### src/rtl/sec_pkg.sv
// ============================================================================
//  Module      : sec_pkg
//  Description : Shared types and constants for the keypad code lock:
//                FSM state encoding and the 7-segment digit table.
//  Revision    : 1.0 - initial release
// ============================================================================
`default_nettype none

package sec_pkg;

  // Lock controller states
  typedef enum logic [1:0] {
    IDLE    = 2'd0,
    ENTRY   = 2'd1,
    OPEN    = 2'd2,
    LOCKOUT = 2'd3
  } state_t;

  // All segments off (active-low display)
  localparam logic [6:0] SEG_BLANK = 7'b1111111;

  // Active-low segment patterns for digits 0..9, bit6=a .. bit0=g
  localparam logic [6:0] SEG_LUT [10] = '{
    7'b0000001,  // 0
    7'b1001111,  // 1
    7'b0010010,  // 2
    7'b0000110,  // 3
    7'b1001100,  // 4
    7'b0100100,  // 5
    7'b0100000,  // 6
    7'b0001111,  // 7
    7'b0000000,  // 8
    7'b0000100   // 9
  };

  // Digit to segment pattern; anything outside 0..9 shows blank
  function automatic logic [6:0] seg_encode(input logic [3:0] digit);
    if (digit <= 4'd9) begin
      return SEG_LUT[digit];
    end
    return SEG_BLANK;
  endfunction

endpackage

`default_nettype wire

### src/rtl/key_priority_encoder.sv
// ============================================================================
//  Module      : key_priority_encoder
//  Description : Combinational priority encoder for the keypad. Reports
//                whether any key is down and the index of the highest key.
//  Revision    : 1.0 - initial release
// ============================================================================
`default_nettype none

module key_priority_encoder #(
  parameter int NUM_KEYS = 4,
  parameter int KEY_W    = $clog2(NUM_KEYS)
) (
  input  logic [NUM_KEYS-1:0] key_in,
  output logic                valid,
  output logic [KEY_W-1:0]    digit
);

  // Highest set bit wins: later loop iterations override lower indices
  always_comb begin
    valid = |key_in;
    digit = '0;
    for (int i = 0; i < NUM_KEYS; i++) begin
      if (key_in[i]) begin
        digit = KEY_W'(i);
      end
    end
  end

endmodule

`default_nettype wire

### src/rtl/keypad_code_lock.sv
// ============================================================================
//  Module      : keypad_code_lock
//  Description : Keypad security lock. Edge-detects key presses, checks a
//                CODE_LEN-digit sequence, counts failed attempts, locks out
//                after MAX_ATTEMPTS failures and holds the door open for
//                UNLOCK_CYCLES. Shows the last pressed digit on a 7-seg.
//  Revision    : 1.0 - initial release
// ============================================================================
`default_nettype none

module keypad_code_lock
  import sec_pkg::*;
#(
  parameter int                                   NUM_KEYS       = 4,
  parameter int                                   CODE_LEN       = 2,
  parameter logic [CODE_LEN*$clog2(NUM_KEYS)-1:0] CODE           = 4'b1110,
  parameter int                                   MAX_ATTEMPTS   = 3,
  parameter int                                   LOCKOUT_CYCLES = 16,
  parameter int                                   UNLOCK_CYCLES  = 8
) (
  input  logic                CLK,
  input  logic                RST_N,
  input  logic [NUM_KEYS-1:0] key_in,
  output logic                unlocked,
  output logic                alarm,
  output logic                locked_out,
  output logic [3:0]          attempts_left,
  output logic [3:0]          digit_cnt,
  output logic [6:0]          seg_out
);

  localparam int KEY_W     = $clog2(NUM_KEYS);
  localparam int TIMER_MAX = (UNLOCK_CYCLES > LOCKOUT_CYCLES) ? UNLOCK_CYCLES : LOCKOUT_CYCLES;
  localparam int TMR_W     = $clog2(TIMER_MAX + 1);

  state_t             r_state;
  state_t             w_next_state;
  logic               r_any_prev;
  logic               r_mismatch;
  logic [3:0]         r_digit_cnt;
  logic [3:0]         r_attempts;
  logic [TMR_W-1:0]   r_timer;
  logic [6:0]         r_seg;

  logic               w_key_valid;
  logic [KEY_W-1:0]   w_digit;
  logic [KEY_W-1:0]   w_code_digit;
  logic               w_press;
  logic               w_accept;
  logic               w_last;
  logic               w_mism;
  logic               w_timer_done;

  key_priority_encoder #(
    .NUM_KEYS (NUM_KEYS),
    .KEY_W    (KEY_W)
  ) u_enc (
    .key_in (key_in),
    .valid  (w_key_valid),
    .digit  (w_digit)
  );

  // A press is the rising edge of "any key down"; added keys while held are not presses
  assign w_press      = w_key_valid && !r_any_prev;
  assign w_accept     = w_press && ((r_state == IDLE) || (r_state == ENTRY));
  assign w_last       = w_accept && (r_digit_cnt == 4'(CODE_LEN - 1));
  assign w_mism       = ((r_state == ENTRY) && r_mismatch) || (w_digit != w_code_digit);
  assign w_timer_done = (r_timer == TMR_W'(1));

  // Select the expected code digit for the position being entered
  always_comb begin
    w_code_digit = '0;
    for (int i = 0; i < CODE_LEN; i++) begin
      if (r_digit_cnt == 4'(i)) begin
        w_code_digit = CODE[i*KEY_W +: KEY_W];
      end
    end
  end

  // State register
  always_ff @(posedge CLK) begin
    if (!RST_N) begin
      r_state <= IDLE;
    end else begin
      r_state <= w_next_state;
    end
  end

  // Next-state logic; the final digit decides the outcome directly from the press cycle
  always_comb begin
    w_next_state = r_state;
    case (r_state)
      IDLE, ENTRY: begin
        if (w_last) begin
          if (!w_mism) begin
            w_next_state = OPEN;
          end else if (r_attempts > 4'd1) begin
            w_next_state = IDLE;
          end else begin
            w_next_state = LOCKOUT;
          end
        end else if (w_accept) begin
          w_next_state = ENTRY;
        end
      end
      OPEN, LOCKOUT: begin
        if (w_timer_done) begin
          w_next_state = IDLE;
        end
      end
      default: w_next_state = IDLE;
    endcase
  end

  // State-decoded outputs; the timer is still at its load value only in the first LOCKOUT cycle
  always_comb begin
    unlocked   = (r_state == OPEN);
    locked_out = (r_state == LOCKOUT);
    alarm      = (r_state == LOCKOUT) && (r_timer == TMR_W'(LOCKOUT_CYCLES));
  end

  // Datapath: key history, display, digit counter, mismatch flag, attempts and shared timer
  always_ff @(posedge CLK) begin
    if (!RST_N) begin
      r_any_prev  <= 1'b0;
      r_seg       <= SEG_BLANK;
      r_digit_cnt <= 4'd0;
      r_mismatch  <= 1'b0;
      r_attempts  <= 4'(MAX_ATTEMPTS);
      r_timer     <= '0;
    end else begin
      r_any_prev <= w_key_valid;
      if (w_press) begin
        r_seg <= seg_encode(4'(w_digit));
      end
      case (r_state)
        IDLE, ENTRY: begin
          if (w_last) begin
            r_digit_cnt <= 4'd0;
            r_mismatch  <= 1'b0;
            if (!w_mism) begin
              r_attempts <= 4'(MAX_ATTEMPTS);
              r_timer    <= TMR_W'(UNLOCK_CYCLES);
            end else if (r_attempts > 4'd1) begin
              r_attempts <= r_attempts - 4'd1;
            end else begin
              r_attempts <= 4'd0;
              r_timer    <= TMR_W'(LOCKOUT_CYCLES);
            end
          end else if (w_accept) begin
            r_digit_cnt <= r_digit_cnt + 4'd1;
            r_mismatch  <= w_mism;
          end
        end
        OPEN: begin
          r_timer <= r_timer - TMR_W'(1);
        end
        LOCKOUT: begin
          r_timer <= r_timer - TMR_W'(1);
          if (w_timer_done) begin
            r_attempts <= 4'(MAX_ATTEMPTS);
          end
        end
        default: ;
      endcase
    end
  end

  assign attempts_left = r_attempts;
  assign digit_cnt     = r_digit_cnt;
  assign seg_out       = r_seg;

endmodule

`default_nettype wire
### config.mk
export PLATFORM = asap7
export DESIGN_NAME = keypad_code_lock
export DESIGN_NICKNAME = d
export VERILOG_FILES = /design/src/rtl/sec_pkg.sv /design/src/rtl/key_priority_encoder.sv /design/src/rtl/keypad_code_lock.sv
export SDC_FILE = /design/constraint.sdc
export NUM_CORES = 1
export LEC_CHECK = 0
export BUFFER_PORTS_ARGS = -buffer_cell BUFx2_ASAP7_75t_R
export CORE_MARGIN = 1
export CORE_UTILIZATION = 50
export CORNER = BC
export CTS_CLUSTER_SIZE = 16
export DETAILED_ROUTE_END_ITERATION = 8
export PLACE_DENSITY = 0.73
export SYNTH_ARGS = -nofsm -noshare
export SYNTH_HDL_FRONTEND = slang
export SYNTH_SLANG_ARGS = --single-unit
export TNS_END_PERCENT = 100
### constraint.sdc
# times in ps, capacitances in fF
create_clock -name CLK -period 470 [get_ports CLK]
set_clock_uncertainty 10 [all_clocks]
set_input_delay 47 -clock CLK [delete_from_list [all_inputs] [get_ports CLK]]
set_output_delay 47 -clock CLK [all_outputs]
set_load 5 [all_outputs]
==> impl_metrics.csv, run 1 <==
group,metric,value,unit
outcome,status,"finished clean",
layout,diodes,0,
synthesis,async_reset_ff_frac,0,
global_route,grt_pass1_wl,577,µm
sta,setup_slack,240,ps
power,total_power,0.178,mW
route,wl_per_cell,1.53,µm
global_route,grt_pass1_vias,1347,
place,place_ws,241,ps
sta,finalCritPeriodShare,0.489,
floorplan,row_count,22,
layout,fill_cells,205,
route,drtAntennaViolNets,0,
worst_setup_path,worstReg2RegEnd,"attempts_left[0]",
worst_setup_path,r2r_start,"r_any_prev",
hold_path,holdCritStartpoint,"RST_N",
clocking,clock-root-buffer,"BUFx2",
sta,slew_violations,0,
sta,period_needed,230,ps
route,num_vias,1430,
power,peakVddDrop,2260,µV
floorplan,dieArea,68.5,µm²
layout,layout-drive-gt1-share,0.362,
synthesis,ys_warn_count,1,
sta,max_freq,4350,MHz
synthesis,synth_cell_types,29,
layout,regArea,6.71,µm²
layout,syn_to_final_growth,13.0,%
worst_setup_path,cp-start-kind,"flop",
synthesis,synth.cell_area,19.7,µm²
worst_setup_path,reg2regPathDepth,5,
worst_setup_path,cp_cell_sequence,"AND3x1, AND2x2, AND3x1, BUFx2",
worst_setup_path,critPathMaxStageDelay,55,ps
worst_setup_path,cp_max_fo,6,
synthesis,synth_top_area_cell,"DFFHQNx1",
synthesis,synth_fp_nets,163,
worst_setup_path,required,413,ps
worst_setup_path,cpMaxStageDelayCell,"DFFHQNx1",
hold_path,hold_class,"in2reg",
floorplan,die_width,8.27,µm
floorplan,io_pins,24,
synthesis,synthFlopType,"DFFHQNx1",
route,drc,0,
clocking,clkSinkCount,23,
synthesis,yosys_register_bits,23,
clocking,post-cts-setup-buffers,0,
synthesis,synth_top_area_frac,0.341,
clocking,post_cts_resized,0,
global_route,grt-ovfl-total,0,
clocking,clockBufferDepth,2,
synthesis,ys_seq_area_frac,0.341,
place,dp_cells,217,
sta,rsz0062_at_grt,"no",
place,dp_hpwl,258,µm
place,numPortBuffers,23,
floorplan,core_area,36.9,µm²
layout,fin_cells,221,
route,first_pass_iters,4,
place,placed_area,22.0,µm²
synthesis,synthMostInstantiatedCell,"DFFHQNx1",
sta,worst_pin_slew,97.0,ps
worst_setup_path,critical_path_class,"reg2out",
worst_setup_path,critPathArrivalTime,173,ps
sta,finalSetupViolCount,0,
route,drt_iter0_markers,50,
power,power_leakage,13.9,nW
clocking,htree_levels,1,
clocking,cts.hold.buffers_added,0,
layout,multi_input_area,11.3,µm²
worst_setup_path,cp-end-kind,"output port",
hold_path,worstHoldPathCells,2,
worst_setup_path,cp_common_cell,"AND3x1",
sta,setup_tns,0,ps
layout,fin_nets,184,
sta,hold_viol,0,
clocking,path_clk_slew,29,ps
job,cap_violations,0,
synthesis,avgSynthCellArea,0.125,µm²
synthesis,ys_top_cells_by_count,"DFFHQNx1 (23), INVx1 (19), AO21x1 (13), NAND2x1 (13), AND2x2 (12)",
clocking,cts_tree,"done",
global_route,grt_max_degree,15,
clocking,clock_latency,36,ps
global_route,grt_usage,0.0648,
route,viasPerCell,6.47,
route,routed_wl,339,µm
floorplan,die_height,8.27,µm
power,cellPowerDensity,8020,nW/µm²
clocking,cts_buffers,3,
floorplan,start_util,0.534,
place,gp_congestion,0.493,
synthesis,netlist_instances,157,
layout,stdcell_area,22.2,µm²
hold_path,holdPathEnd,"seg_out[0]",
synthesis,ys_top_cells_by_area,"DFFHQNx1 (34%), AO21x1 (5.8%), NAND2x1 (5.8%)",
worst_setup_path,r2r_slack,260,ps
sta,maxSlewHeadroom,0.697,
==> logic make-up (layout without fill, tap and decap cells) <==
family                 Yosys count  after routing  share of synthesized area
flip-flops                      23             23                      0.341
buffers and inverters           28             48                     0.0830
AO/OA/AOI/OAI                   40             40                      0.235
XOR/XNOR                         9              9                     0.0733
AND/OR/NAND/NOR                 57             57                      0.268
==> state kept, by name (all words and copies together), names as in the netlist <==
| register | count |
|---|---|
| r_any_prev | 1 |
| r_timer | 5 |
| attempts_left | 4 |
| seg_out | 6 |
| digit_cnt | 4 |
| r_state | 2 |
| r_mismatch | 1 |
==> where the power goes <==
part | switching, mW | total [mW] | internal (mW)
Combinational | 0.0269 | 0.0566 | 0.0297
Sequential | 0.00680 | 0.0876 | 0.0808
Clock | 0.0228 | 0.0343 | 0.0114
==> cell type report <==
type                            count  area share
Sequential cell                    23       0.301
Multi-Input combinational cell    106       0.510
Clock buffer                        4      0.0131
Inverter                           21      0.0426
Tap cell                           44      0.0577
Timing Repair Buffer               23      0.0754
==> stage by stage <==
step                       util  hold slack [ps]
final                     0.603             20.5
after global routing      0.603             19.8
after CTS                 0.603             20.1
after detailed placement  0.595             27.9
after global placement    0.595             27.1
after floorplan               -             26.0
==> per-layer routing <==
layer	wire length [µm]	up-vias	track usage
M2	131	762	0.145
M6	0	0	0
M3	170	72	0.129
M5	8	0	0.0187
M1	-	578	-
M4	28	18	0.0215
M7	0	-	0
==> worst max-delay path by stage <==
stage          startpoint          endpoint
6_report       r_timer[1]             alarm
5_1_grt        r_timer[1]             alarm
4_1_cts        r_timer[0]             alarm
3_5_place_dp    key_in[1]  attempts_left[2]
3_3_place_gp    key_in[0]  attempts_left[2]
2_1_floorplan   key_in[0]  attempts_left[2]
==> worst max-delay path: cells and delay by family (launching register included) <==
family                 cells  cell delay [ps]
and+or+nand+nor            3               62
DFF                        1               55
buffers and inverters      1               19
==> layout by cell type, fill, tap and decap left out, types with 2 or more instances in the layout <==
master     n
AOI211x1   4
DFFHQNx1  23
AND2x2    12
OR2x2      3
OA21x2     6
INVx1     19
AOI21x1    4
AND3x1     9
OR3x1      9
XOR2x2     2
NAND2x1   13
OAI21x1    3
BUFx2     27
OR4x1      5
AO21x1    13
XNOR2x2    7
AO221x1    6
OA211x2    2
INVx2      2
No activity file was read; power rests on OpenSTA's default activity.
==> inputs of run 2 (changes only) <==
- PLACE_DENSITY: 0.73 -> 0.76
- clock period: 470 -> 200 ps (I/O delays scaled with it)
==> run 2 against run 1 <==
- first-iteration DRC count decreased by 28%
- critical endpoint unchanged
- critical path depth grew 1
- sequential cell count stayed put
- clock power increased to 3.2 times the previous value
- largest power group unchanged
- via count is 4.1% higher
- register-to-register slack got worse by 250 ps
- global-route usage increased by 0.47 points
- die area unchanged
- setup slack got worse by 240 ps
- utilization up 4.2 points
- sequential power up 130%
==> impl_metrics.csv, run 2 (synthesized netlist as in run 1, its figures left out) <==
group,metric,value,unit
worst_setup_path,cp_common_cell,"BUFx3",
clocking,cts_buffers,3,
layout,stdcell_area,23.8,µm²
floorplan,core_area,36.9,µm²
route,num_vias,1488,
worst_setup_path,critical_path_class,"reg2out",
clocking,cts_tree,"done",
sta,finalSetupViolCount,0,
sta,rsz0062_at_grt,"no",
power,p_sw,0.138,mW
sta,max_freq,5120,MHz
worst_setup_path,cp_cell_sequence,"BUFx6f, NOR2x2, BUFx3, AND3x1, BUFx3",
place,dp_hpwl,276,µm
power,pwr-share-clk,0.236,
sta,hold_viol,0,
worst_setup_path,cp-end-kind,"output port",
sta,finalCritPeriodShare,0.976,
place,gp_congestion,0.508,
global_route,grt_pass1_vias,1430,
power,power.share.combinational,0.329,
layout,fill_cells,214,
worst_setup_path,cp_max_fo,8,
floorplan,die_height,8.27,µm
sta,slew_violations,0,
layout,final_common_cell,"BUFx2",
layout,diodes,0,
power,total_power,0.465,mW
place,numPortBuffers,23,
floorplan,dieArea,68.5,µm²
global_route,grt_usage,0.0695,
clocking,htree_levels,1,
worst_setup_path,critPathArrivalTime,165,ps
route,drc,0,
route,viasPerCell,6.31,
worst_setup_path,required,170,ps
route,drt_iter0_markers,36,
clocking,clock_latency,37,ps
route,m3WireLength,182,µm
sta,maxSlewHeadroom,0.853,
layout,final_cell_mix,"BUFx2 (27), DFFHQNx1 (22), INVx1 (19)",
worst_setup_path,cp-start-kind,"flop",
sta,worst_pin_slew,47.1,ps
power,peakVddDrop,5210,µV
sta,setup_tns,0,ps
global_route,grt-ovfl-total,0,
clocking,clkSinkCount,23,
clocking,path_clk_slew,30,ps
job,cap_violations,0,
hold_path,hold_class,"in2reg",
layout,layout-drive-gt1-share,0.417,
clocking,clock-root-buffer,"BUFx2",
outcome,status,"finished clean",
clocking,clockBufferDepth,2,
floorplan,io_pins,24,
layout,syn_to_final_growth,20.8,%
layout,finish.utilization,0.645,
route,wl_m4,20,µm
place,placed_area,22.7,µm²
power,power_frac_seq,0.435,
global_route,grt_pass1_wl,609,µm
route,wl_per_cell,1.54,µm
worst_setup_path,critPathMaxStageDelay,45,ps
global_route,grt_max_degree,15,
floorplan,row_count,22,
route,drtAntennaViolNets,0,
route,routed_wl,364,µm
sta,period_needed,195,ps
layout,largest_reg_flops,6,
sta,timing.hold.ws,3.52,ps
worst_setup_path,cpMaxStageDelayCell,"DFFHQNx1",
power,power_leakage,15.9,nW
layout,fin_nets,199,
floorplan,die_width,8.27,µm
power,p_int,0.326,mW
power,cellPowerDensity,19500,nW/µm²
route,first_pass_iters,4,
hold_path,worstHoldPathCells,4,
power,sw_frac_of_total,0.298,
worst_setup_path,reg2regPathDepth,5,
route,drt-m2-wl,148,µm
floorplan,start_util,0.534,
-- run 2: changes by cell type in the layout (fill, tap and decap cells not counted) --
cell / delta
BUFx6f: +1
BUFx3: +13
DFFHQNx2: +1
DFFHQNx1: -1
BUFx12: +1
-- run 2: critical path: cells and delay by family (launching register included) --
family | cells | cell delay, ps
buffers and inverters | 3 | 54
DFF | 1 | 45
and+or+nand+nor | 2 | 28
-- run 2: worst paths after layout --
| path | slack, ps | end | startpoint |
|---|---|---|---|
| max | 5 | alarm | r_state[1] |
| min reg2reg | 30 | attempts_left[3] | attempts_left[3] |
| min | 4 | seg_out[3] | key_in[1] |
| max reg2reg | 10 | attempts_left[0] | digit_cnt[2] |
-- run 2: timing repair --
action	CTS	global route
setup buffers	1	5
endpoints found under the hold margin	5	0
cloned	0	0
setup endpoints to repair	1	1
hold buffers	2	0
resized for setup	2	1
-- run 2: cell type report --
| cell class | instances | area (µm²) | share of cell area |
|---|---|---|---|
| Multi-Input combinational cell | 106 | 11.3 | 0.477 |
| Timing Repair Buffer | 38 | 3.03 | 0.128 |
| Tap cell | 44 | 1.28 | 0.0540 |
| Clock buffer | 4 | 0.452 | 0.0190 |
| Sequential cell | 23 | 6.72 | 0.283 |
| Inverter | 21 | 0.948 | 0.0399 |
-- run 2: layer usage --
metal  global-route usage  part of all wire  vias to the layer above
M7                      0                 0                        -
M4                 0.0197             0.055                       18
M6                      0                 0                        0
M1                      -                 -                      608
M3                  0.143              0.50                       64
M2                  0.152              0.41                      798
M5                 0.0219             0.033                        0
-- run 2: power by group through the flow --
stage | Clock, mW | Sequential (mW) | Combinational [mW]
finish | 0.110 | 0.202 | 0.153
global route | 0.116 | 0.203 | 0.159
CTS | 0.111 | 0.202 | 0.144
detailed placement | 0 | 0.208 | 0.144
global placement | 0 | 0.208 | 0.142
floorplan | 0 | 0.208 | 0.122
-- run 2: metrics by stage --
step | setup slack, ps | cells
3_5_place_dp | 11.1 | 226
3_3_place_gp | 14.0 | 226
4_1_cts | 1.01 | 232
5_1_grt | 0.720 | 236
6_report | 4.84 | 236
2_1_floorplan | 12.4 | 157
